`config.mk`:
```
export PLATFORM = asap7
export DESIGN_NAME = multicycle_ctrl_fsm
export DESIGN_NICKNAME = d
export VERILOG_FILES = /design/src/rtl/multicycle_ctrl_fsm.sv
export SDC_FILE = /design/constraint.sdc
export NUM_CORES = 1
export LEC_CHECK = 0
export ABC_AREA = 1
export BUFFER_PORTS_ARGS = -buffer_cell BUFx2_ASAP7_75t_R
export CAP_MARGIN = 20
export CORE_MARGIN = 1
export CORE_UTILIZATION = 53
export CORNER = TC
export DETAILED_ROUTE_END_ITERATION = 6
export GPL_ROUTABILITY_DRIVEN = 0
export GPL_TIMING_DRIVEN = 0
export PLACE_DENSITY = 0.79
export SLEW_MARGIN = 15
export SYNTH_ARGS = -nofsm -noshare
export SYNTH_HDL_FRONTEND = slang
export SYNTH_SLANG_ARGS = --single-unit
export TNS_END_PERCENT = 30
```
`constraint.sdc`:
```
# times in ps, capacitances in fF
create_clock -name clk -period 268 [get_ports clk]
set_input_delay 13.4 -clock clk [delete_from_list [all_inputs] [get_ports clk]]
set_output_delay 13.4 -clock clk [all_outputs]
set_load 5 [all_outputs]
```
`src/rtl/multicycle_ctrl_fsm.sv`:
```
// Multicycle instruction controller: steps each instruction through FETCH, DECODE,
// EXEC, MEM and WB with memory wait states, a timeout fault, a global stall and a retire counter.
module multicycle_ctrl_fsm #(
    parameter int OPCODE_W = 6,
    parameter int CMD_W    = 4,
    parameter int WAIT_W   = 4,
    parameter int MAX_WAIT = 15,
    parameter int CNT_W    = 32
) (
    input  logic                clk,
    input  logic                rst_n,
    input  logic [OPCODE_W-1:0] opcode,
    input  logic                imem_ready,
    input  logic                dmem_ready,
    input  logic                stall,
    output logic                imem_r_en,
    output logic                ir_load,
    output logic [CMD_W-1:0]    exec_cmd,
    output logic                is_imm,
    output logic                single_src,
    output logic                if_store_bne,
    output logic [1:0]          branch_type,
    output logic                mem_r_en,
    output logic                mem_w_en,
    output logic                wb_en,
    output logic                illegal_op,
    output logic                fault,
    output logic [CNT_W-1:0]    instr_count
);
    localparam int OW = (OPCODE_W > 6) ? OPCODE_W : 6;
    localparam logic [WAIT_W-1:0] WMAX = WAIT_W'(MAX_WAIT);

    typedef enum logic [2:0] {S_FETCH, S_DECODE, S_EXEC, S_MEM, S_WB, S_HALT} state_t;

    typedef struct packed {
        logic       legal;
        logic       nop;
        logic       ld;
        logic       st;
        logic       br;
        logic       imm;
        logic       ss;
        logic       isb;
        logic [1:0] btype;
        logic [3:0] cmd;
    } dec_t;

    function automatic dec_t decode(input logic [OPCODE_W-1:0] op);
        dec_t d;
        d = '0;
        d.legal = 1'b1;
        case (OW'(op))
            OW'(6'h00): d.nop = 1'b1;
            OW'(6'h01): d.cmd = 4'b0000;
            OW'(6'h03): d.cmd = 4'b0010;
            OW'(6'h05): d.cmd = 4'b0100;
            OW'(6'h06): d.cmd = 4'b0101;
            OW'(6'h07): d.cmd = 4'b0110;
            OW'(6'h08): d.cmd = 4'b0111;
            OW'(6'h09): d.cmd = 4'b1000;
            OW'(6'h0A): d.cmd = 4'b1000;
            OW'(6'h0B): d.cmd = 4'b1001;
            OW'(6'h0C): d.cmd = 4'b1010;
            OW'(6'h20): begin d.imm = 1'b1; d.ss = 1'b1; end
            OW'(6'h21): begin d.imm = 1'b1; d.ss = 1'b1; d.cmd = 4'b0010; end
            OW'(6'h24): begin d.imm = 1'b1; d.ss = 1'b1; d.ld = 1'b1; end
            OW'(6'h25): begin d.imm = 1'b1; d.isb = 1'b1; d.st = 1'b1; end
            OW'(6'h28): begin d.imm = 1'b1; d.ss = 1'b1; d.br = 1'b1; d.btype = 2'b01; end
            OW'(6'h29): begin d.imm = 1'b1; d.isb = 1'b1; d.br = 1'b1; d.btype = 2'b10; end
            OW'(6'h2A): begin d.imm = 1'b1; d.ss = 1'b1; d.br = 1'b1; d.btype = 2'b11; end
            default:    d.legal = 1'b0;
        endcase
        return d;
    endfunction

    state_t              state_q, state_d;
    logic [OPCODE_W-1:0] op_q, op_d;
    logic [WAIT_W-1:0]   wait_q, wait_d;
    logic [CNT_W-1:0]    cnt_q, cnt_d;
    logic                ill_q, ill_d, fault_q, fault_d;
    dec_t                dq, dn;
    logic                unused_dec;

    assign dq = decode(op_q);
    assign dn = decode(opcode);
    assign unused_dec = ^{dq, dn};

    always_ff @(posedge clk) begin
        if (!rst_n) begin
            state_q <= S_FETCH;
            op_q    <= '0;
            wait_q  <= '0;
            cnt_q   <= '0;
            ill_q   <= 1'b0;
            fault_q <= 1'b0;
        end else if (!stall) begin
            state_q <= state_d;
            op_q    <= op_d;
            wait_q  <= wait_d;
            cnt_q   <= cnt_d;
            ill_q   <= ill_d;
            fault_q <= fault_d;
        end
    end

    // wait_d defaults to zero so every transition clears the counter; only waiting states count up
    always_comb begin
        state_d      = state_q;
        op_d         = op_q;
        wait_d       = '0;
        cnt_d        = cnt_q;
        ill_d        = ill_q;
        fault_d      = fault_q;
        imem_r_en    = 1'b0;
        ir_load      = 1'b0;
        exec_cmd     = '0;
        is_imm       = 1'b0;
        single_src   = 1'b0;
        if_store_bne = 1'b0;
        branch_type  = 2'b00;
        mem_r_en     = 1'b0;
        mem_w_en     = 1'b0;
        wb_en        = 1'b0;
        case (state_q)
            S_FETCH: begin
                imem_r_en = 1'b1;
                if (imem_ready) begin
                    ir_load = !stall;
                    state_d = S_DECODE;
                end else if (wait_q == WMAX) begin
                    fault_d = 1'b1;
                    state_d = S_HALT;
                end else begin
                    wait_d = wait_q + 1'b1;
                end
            end
            S_DECODE: begin
                op_d = opcode;
                if (!dn.legal) begin
                    ill_d   = 1'b1;
                    state_d = S_FETCH;
                end else if (dn.nop) begin
                    cnt_d   = cnt_q + 1'b1;
                    state_d = S_FETCH;
                end else begin
                    state_d = S_EXEC;
                end
            end
            S_EXEC: begin
                exec_cmd     = CMD_W'(dq.cmd);
                is_imm       = dq.imm;
                single_src   = dq.ss;
                if_store_bne = dq.isb;
                branch_type  = dq.btype;
                if (dq.br) begin
                    cnt_d   = cnt_q + 1'b1;
                    state_d = S_FETCH;
                end else begin
                    state_d = (dq.ld || dq.st) ? S_MEM : S_WB;
                end
            end
            S_MEM: begin
                exec_cmd     = CMD_W'(dq.cmd);
                is_imm       = dq.imm;
                single_src   = dq.ss;
                if_store_bne = dq.isb;
                mem_r_en     = dq.ld;
                mem_w_en     = dq.st;
                if (dmem_ready) begin
                    if (dq.ld) begin
                        state_d = S_WB;
                    end else begin
                        cnt_d   = cnt_q + 1'b1;
                        state_d = S_FETCH;
                    end
                end else if (wait_q == WMAX) begin
                    fault_d = 1'b1;
                    state_d = S_HALT;
                end else begin
                    wait_d = wait_q + 1'b1;
                end
            end
            S_WB: begin
                wb_en   = 1'b1;
                cnt_d   = cnt_q + 1'b1;
                state_d = S_FETCH;
            end
            S_HALT:  state_d = S_HALT;
            default: state_d = S_FETCH;
        endcase
        // a reset cycle must never leak a strobe from the aborted instruction
        if (!rst_n) begin
            imem_r_en    = 1'b0;
            ir_load      = 1'b0;
            exec_cmd     = '0;
            is_imm       = 1'b0;
            single_src   = 1'b0;
            if_store_bne = 1'b0;
            branch_type  = 2'b00;
            mem_r_en     = 1'b0;
            mem_w_en     = 1'b0;
            wb_en        = 1'b0;
        end
    end

    assign illegal_op  = ill_q;
    assign fault       = fault_q;
    assign instr_count = cnt_q;
endmodule

```
==> results of run 1 <==
layout by cell type (no fill, tap or decap):
cell,n
DFFHQNx1_ASAP7_75t_R,46
BUFx4f_ASAP7_75t_R,1
AND2x2_ASAP7_75t_R,27
BUFx6f_ASAP7_75t_R,12
NAND2x1_ASAP7_75t_R,47
OAI21x1_ASAP7_75t_R,11
BUFx3_ASAP7_75t_R,33
INVx2_ASAP7_75t_R,11
DFFHQNx2_ASAP7_75t_R,1
AND2x4_ASAP7_75t_R,3
OR3x1_ASAP7_75t_R,7
NAND3x2_ASAP7_75t_R,2
AO221x1_ASAP7_75t_R,1
BUFx2_ASAP7_75t_R,72
AND3x2_ASAP7_75t_R,2
NOR3x1_ASAP7_75t_R,8
XOR2x2_ASAP7_75t_R,16
OR2x2_ASAP7_75t_R,3
AND3x1_ASAP7_75t_R,32
OA21x2_ASAP7_75t_R,24
AOI21x1_ASAP7_75t_R,36
OA211x2_ASAP7_75t_R,4
BUFx10_ASAP7_75t_R,1
NOR2x1_ASAP7_75t_R,51
INVx1_ASAP7_75t_R,59
NAND2x2_ASAP7_75t_R,4
INVx3_ASAP7_75t_R,2
AND3x4_ASAP7_75t_R,2
AOI221x1_ASAP7_75t_R,1
AND4x1_ASAP7_75t_R,5
NOR2x2_ASAP7_75t_R,9
NAND3x1_ASAP7_75t_R,8
AO21x1_ASAP7_75t_R,10
logic make-up after synthesis:
logic type      count (synthesis)  synth area share, %
xor+xnor                       16                 5.03
compound gates                 87                 18.9
simple gates                  210                 40.5
buf+inv                        84                 8.72
flops                          47                 26.9
worst reg2reg max path, stage delays in order (launching register included):
cell	delay, ps
DFFHQNx1_ASAP7_75t_R	65
BUFx3_ASAP7_75t_R	25
NOR2x2_ASAP7_75t_R	16
AND2x4_ASAP7_75t_R	24
AOI21x1_ASAP7_75t_R	16
NOR2x1_ASAP7_75t_R	20
NAND3x2_ASAP7_75t_R	35
BUFx3_ASAP7_75t_R	41
AO21x1_ASAP7_75t_R	26
AND2x2_ASAP7_75t_R	20
routing by layer:
layer,part of all wire (%),track usage [%],up-vias
M5,3.3,2.17,0
M2,38,19.2,2089
M7,0,0,-
M1,-,-,1623
M3,51,19.7,161
M6,0,0,0
M4,7.3,2.44,40
how the worst min path moves through the flow:
stage / cells past startpoint / from / slack, ps / end
after detailed placement: 2 / opcode[2] / 45 / op_q[2]
after CTS: 3 / stall / 0.7 / state_q[0]
after floorplan: 2 / opcode[4] / 23 / illegal_op
after global routing: 3 / opcode[5] / 0.06 / op_q[5]
final: 3 / opcode[5] / 3 / op_q[5]
after global placement: 2 / opcode[1] / 45 / op_q[1]
power breakdown:
group          internal (mW)  total, mW  leakage [nW]  switching [mW]
clock                 0.0431      0.114         0.861          0.0708
combinational         0.0428     0.0998          51.8          0.0570
sequential             0.211      0.215          10.4         0.00402
total                  0.297      0.429          63.1           0.132
registers in the layout, summed over array words and instances (netlist names):
register     cells
fault            1
illegal_op       1
instr_count     32
op_q             6
state_q          3
wait_q           4
metrics by stage:
step / util (%) / setup WS, ps / total power, mW / instances
floorplan: - / -24.1 / 0.292 / 444
global placement: 60.4 / -43.0 / 0.305 / 573
detailed placement: 60.4 / -46.5 / 0.306 / 573
CTS: 64.8 / -27.5 / 0.425 / 617
global route: 66.1 / -37.4 / 0.440 / 623
finish: 66.1 / -28.1 / 0.429 / 623
layout make-up:
| class | instances | share of cell area [%] |
|---|---|---|
| repair buffers | 99 | 13.1 |
| plain buffers | 13 | 2.04 |
| well taps | 72 | 3.34 |
| inverters | 71 | 5.25 |
| clock inverters | 1 | 0.116 |
| flip-flops and latches | 47 | 21.8 |
| multi-input cells | 313 | 53.2 |
| clock buffers | 7 | 1.09 |
timing repair:
action | 4_1_cts | 5_1_grt
pin swaps | 7 | 6
gates resized for setup | 18 | 20
endpoints found under the hold margin | 11 | 0
endpoints found under the setup margin | 44 | 45
setup buffers | 22 | 6
hold buffers | 14 | 0
==> results.txt, run 1 <==
----------------------------------------------------
[Worst setup path]
  Cell breakdown of the critical path ... BUFx3, NOR2x2, AND2x4, AOI21x1, NOR2x1, NAND3x2, BUFx3, AO21x1, AND2x2
  Buf+Inv Stages, Crit Path ... 2
  Reg-to-reg critical path startpoint ... op_q[3]
  Critical Path Start Type ... register
  Worst setup slack for register-to-register paths ... -28 ps
  Most prevalent standard cell on the critical path ... BUFx3_ASAP7_75t_R
  Data required time at the worst endpoint ... 316 ps
  CP arrival ... 344 ps
  Max Fanout on Critical Path ... 10
  Delay-heaviest family, CP ... simple AND/OR/NAND/NOR gates
  Worst R2R Path Depth ... 9
  Kind of capture point of the worst setup path ... register
  Launching instance or port of the critical path ... op_q[3]
  RR Endpoint ... instr_count[5]
  Worst-path cell with the longest stage delay ... DFFHQNx1_ASAP7_75t_R
  Biggest cell delay along the critical path ... 65 ps
  Stages on the worst setup path ... 9
  Worst setup path category ... register to register
  CP endpoint ... instr_count[5]

[Floorplan]
  Vertical die dimension ... 11.8 um
  Die Area ... 139 um^2
  Width of the chip ... 11.8 um
  Std cell rows ... 36
  Area of the core region ... 95.0 um^2
  Initial core utilization ... 53.7%
  Boundary pin count ... 59

[Synthesis]
  Part of the Yosys area used for sequential elements ... 26.9%
  Post-Syn Nets ... 455
  Count of synthesis-stage warnings from yosys ... 1
  Portion of synthesized cell area occupied by the leading cell type ... 26.9%
  Most instantiated library cell after synthesis ... INVx1_ASAP7_75t_R
  Flip-flop and latch count after synthesis ... 47
  Commonest cells post-synth ... INVx1_ASAP7_75t_R (64), NOR2x1_ASAP7_75t_R (56), DFFHQNx1_ASAP7_75t_R (47), NAND2x1_ASAP7_75t_R (47), AOI21x1_ASAP7_75t_R (36)
  Post-synth ARST share ... 0%
  Post-synth design cell area ... 51.0 um^2
  Library cell occupying the most area in the post-synthesis netlist ... DFFHQNx1_ASAP7_75t_R
  Instance count of the mapped netlist ... 444
  Top cells by area in the synthesized netlist ... DFFHQNx1_ASAP7_75t_R (27%), NOR2x1_ASAP7_75t_R (9.6%), AOI21x1_ASAP7_75t_R (8.2%)
  Avg Cell Area, Syn ... 0.115 um^2
  Predominant post-synthesis flop cell ... DFFHQNx1_ASAP7_75t_R
  Number of unique standard cell types used by synthesis ... 30

[Timing]
  Final hold slack ... 3.10 ps
  Worst setup slack after layout ... -28.1 ps
  Portion of the clock cycle consumed by the worst path in the final layout ... 110%
  Max-slew headroom at the worst pin ... 77.8%
  Fin crit period ... 296 ps
  RSZ-0062 raised after global routing ... yes
  Maximum clock rate ... 3380 MHz
  Final number of setup-violating endpoints ... 43
  Final hold violation count ... 0
  Number of max-slew violations in the final report ... 0
  Slew @ Worst Pin ... 71.0 ps
  Worst clock skew ... 6.30 ps
  Summed negative setup slack over all endpoints ... -832 ps

[Cells and area]
  Post-layout nets ... 561
  Fill cell count ... 525
  Area of combinational cells with multiple inputs ... 33.4 um^2
  Fraction of final layout cells sized beyond drive strength 1 ... 41.6%
  Final non-filler cell area ... 62.8 um^2
  Relative area change from synthesis to final layout ... 23.1%
  Seq. cell area ... 13.7 um^2
  Antenna cell count ... 0

[Placement]
  Post-place instance area ... 57.4 um^2
  Post-DP HPWL ... 779 um
  IO Port Bufs ... 57

[Outcome]
  Outcome ... finished with violations
  Violations in the final reports ... negative setup slack

[Clock tree]
  Clock H-tree levels ... 2
  TritonCTS buffer count ... 5
  Clock transition at the registers of the reported paths ... 44 ps
  Clock tree from TritonCTS ... done
  Skew-Pair Late Insertion Delay ... 58 ps
  Clock sink count ... 47
  Root cell of the clock tree ... BUFx2_ASAP7_75t_R
  Max clock buf depth ... 2

[Global route]
  Number of global-route vias before repair ... 3,801
  Pin count of the biggest net entering global routing ... 15
  Grt ovf ... 0
  Global-route wire length before repair ... 1.67 mm
  Total GRT Usage ... 9.00%

[Pwr]
  LEAKAGE ... 63.1 nW
  Pwr/cell area ... 6830 nW/um^2
  Worst voltage drop across the vdd grid ... 2630 uV

[Route]
  M3 Wirelength ... 522 um
  Number of DRC markers in iteration 0 ... 34
  Vias post-DR ... 3,913
  Final ANT Viol Nets ... 0
  Final routed wirelength across all metal layers ... 1.02 mm
  Post-detailed-route DRC marker count ... 0
  Routed length on M2 ... 385 um
  DR pass1 iterations ... 2
  Vias per cell ... 6.28
  Amount of wire on M4 after detailed routing ... 74 um
  Wirelength per Cell ... 1.63 um

[Flow run]
  Count of max-cap constraint violations ... 0

[Min path]
  Path class of the lowest-slack min-delay path ... input port to register

----------------------------------------------------
No activity file was read; power rests on OpenSTA's default activity.
==> run 2, diff against run 1 <==
CORE_ASPECT_RATIO = 1.1   (was default)
==> run 2 against run 1 <==
Count of clock-buffer cells in the layout is 1 higher. Combinational power down 0.5%. Largest power group unchanged. The run still ends with negative setup slack unresolved. Die area barely moved. Highest routed layer unchanged. Wire length fell by 1.2%. Register-to-register slack improved by 3 ps. Worst setup slack gained 3.0 ps. Critical path depth is 2 higher. Sequential power about the same.
==> results.txt, run 2 (synthesized netlist as in run 1, its figures left out) <==
----------------------------------------------------
[Outcome]
  Outcome ... finished with violations
  Violations in the final reports ... negative setup slack

[Clock tree]
  Max clock buf depth ... 2
  Root cell of the clock tree ... BUFx2_ASAP7_75t_R
  TritonCTS buffer count ... 5
  Skew-Pair Late Insertion Delay ... 58 ps
  Clock H-tree levels ... 2
  Clock sink count ... 47
  Clock tree from TritonCTS ... done
  Clock transition at the registers of the reported paths ... 42 ps

[Route]
  Vias post-DR ... 3,894
  Post-detailed-route DRC marker count ... 0
  Vias per cell ... 6.24
  Number of DRC markers in iteration 0 ... 40
  Final routed wirelength across all metal layers ... 1.00 mm
  Wirelength per Cell ... 1.61 um
  DR pass1 iterations ... 4
  Final ANT Viol Nets ... 0

[Worst setup path]
  Kind of capture point of the worst setup path ... register
  Most prevalent standard cell on the critical path ... AOI21x1_ASAP7_75t_R
  Stages on the worst setup path ... 11
  Worst-path cell with the longest stage delay ... DFFHQNx1_ASAP7_75t_R
  Worst setup path category ... register to register
  Delay-heaviest family, CP ... simple AND/OR/NAND/NOR gates
  Cell breakdown of the critical path ... BUFx3, NOR2x2, AND2x4, AOI21x1, NOR2x1, NAND3x2, INVx2, BUFx6f, NAND2x2, NAND2x1, AOI21x1
  Max Fanout on Critical Path ... 8
  Worst R2R Path Depth ... 11
  Biggest cell delay along the critical path ... 65 ps
  Data required time at the worst endpoint ... 311 ps
  Buf+Inv Stages, Crit Path ... 3
  CP arrival ... 336 ps
  Critical Path Start Type ... register

[Cells and area]
  Fill cell count ... 518
  Most frequent standard cell in the layout excluding fill and tap cells ... BUFx2_ASAP7_75t_R
  Final core utilization ... 67.7%
  Leading cell types in the layout, fill and taps excluded ... BUFx2_ASAP7_75t_R (75), INVx1_ASAP7_75t_R (60), NOR2x1_ASAP7_75t_R (53)
  Antenna cell count ... 0
  Post-layout nets ... 560
  Area of combinational cells with multiple inputs ... 33.7 um^2
  Relative area change from synthesis to final layout ... 23.2%
  Fraction of final layout cells sized beyond drive strength 1 ... 41.6%
  Seq. cell area ... 13.7 um^2
  Largest register FFs ... 32

[Global route]
  Pin count of the biggest net entering global routing ... 14
  Number of global-route vias before repair ... 3,906
  Global-route wire length before repair ... 1.68 mm
  Total GRT Usage ... 9.16%
  Grt ovf ... 0

[Placement]
  Post-Place Setup Slack ... -46.0 ps
  Post-DP HPWL ... 776 um
  IO Port Bufs ... 57

[Floorplan]
  Initial core utilization ... 55.0%
  Width of the chip ... 11.4 um
  Area of the core region ... 92.8 um^2
  Vertical die dimension ... 12.3 um
  Std cell rows ... 37
  Die Area ... 140 um^2
  Boundary pin count ... 59

[Timing]
  Portion of the clock cycle consumed by the worst path in the final layout ... 109%
  Final number of setup-violating endpoints ... 43
  Max-slew headroom at the worst pin ... 78.7%
  Slew @ Worst Pin ... 68.2 ps
  Number of max-slew violations in the final report ... 0
  Final hold violation count ... 0
  RSZ-0062 raised after global routing ... yes
  Worst setup slack after layout ... -25.0 ps
  Fin crit period ... 293 ps
  Maximum clock rate ... 3410 MHz
  Worst clock skew ... 5.99 ps
  Final hold slack ... 3.89 ps

[Pwr]
  Pwr/cell area ... 6730 nW/um^2
  Worst voltage drop across the vdd grid ... 2840 uV
  LEAKAGE ... 62.6 nW

[Min path]
  Hold path depth ... 3
  Path class of the lowest-slack min-delay path ... input port to register

[Flow run]
  Count of max-cap constraint violations ... 0

----------------------------------------------------
## run 2: worst reg2reg max path: stages (launching register included)
cell and delay [ps]:
DFFHQNx1_ASAP7_75t_R 65, BUFx3_ASAP7_75t_R 25, NOR2x2_ASAP7_75t_R 16, AND2x4_ASAP7_75t_R 25, AOI21x1_ASAP7_75t_R 16, NOR2x1_ASAP7_75t_R 20
NAND3x2_ASAP7_75t_R 32, INVx2_ASAP7_75t_R 16, BUFx6f_ASAP7_75t_R 24, NAND2x2_ASAP7_75t_R 15, NAND2x1_ASAP7_75t_R 12, AOI21x1_ASAP7_75t_R 14
## run 2: worst paths after layout
check             slack (ps)  startpoint               to
setup / recovery         -25     op_q[3]  instr_count[11]
hold / removal             4       stall       state_q[0]
setup reg to reg         -25     op_q[3]  instr_count[11]
hold reg to reg           52       fault            fault
## run 2: timing repair
| action | in CTS | in global routing |
|---|---|---|
| hold buffers | 14 | 0 |
| cloned | 0 | 0 |
| endpoints found under the setup margin | 44 | 45 |
| setup buffers | 23 | 4 |
| hold endpoints to repair | 11 | 0 |
| pin swaps | 6 | 5 |
| resized for setup | 13 | 22 |
## run 2: stage by stage
stage	power (mW)	cell area [um^2]	TNS, ps	std cells
after global placement	0.305	57.5	-917	575
after floorplan	0.292	51.2	-341	444
after CTS	0.422	61.8	-740	620
after detailed placement	0.306	57.5	-1023	575
after global routing	0.434	62.8	-1229	624
final	0.423	62.8	-797	624
## run 2: area by class of cell
| type | instances | area share [%] |
|---|---|---|
| tap | 74 | 3.43 |
| multi-input combinational | 313 | 53.6 |
| inverter | 71 | 5.22 |
| buffer | 13 | 2.00 |
| clock buffer | 8 | 1.14 |
| sequential | 47 | 21.8 |
| timing repair buffer | 98 | 12.8 |
## run 2: power by group
part           total, mW  internal (mW)  switching (mW)
Combinational     0.0993         0.0423          0.0570
Clock              0.109         0.0419          0.0670
Sequential         0.215          0.211         0.00355
Total              0.423          0.295           0.128
## run 2: metal layers
metal	vias up	wire, um	track usage [%]
M7	-	0	0
M5	0	29	2.08
M6	0	0	0
M3	157	547	21.4
M2	2076	353	17.9
M1	1620	-	-
M4	41	72	2.49
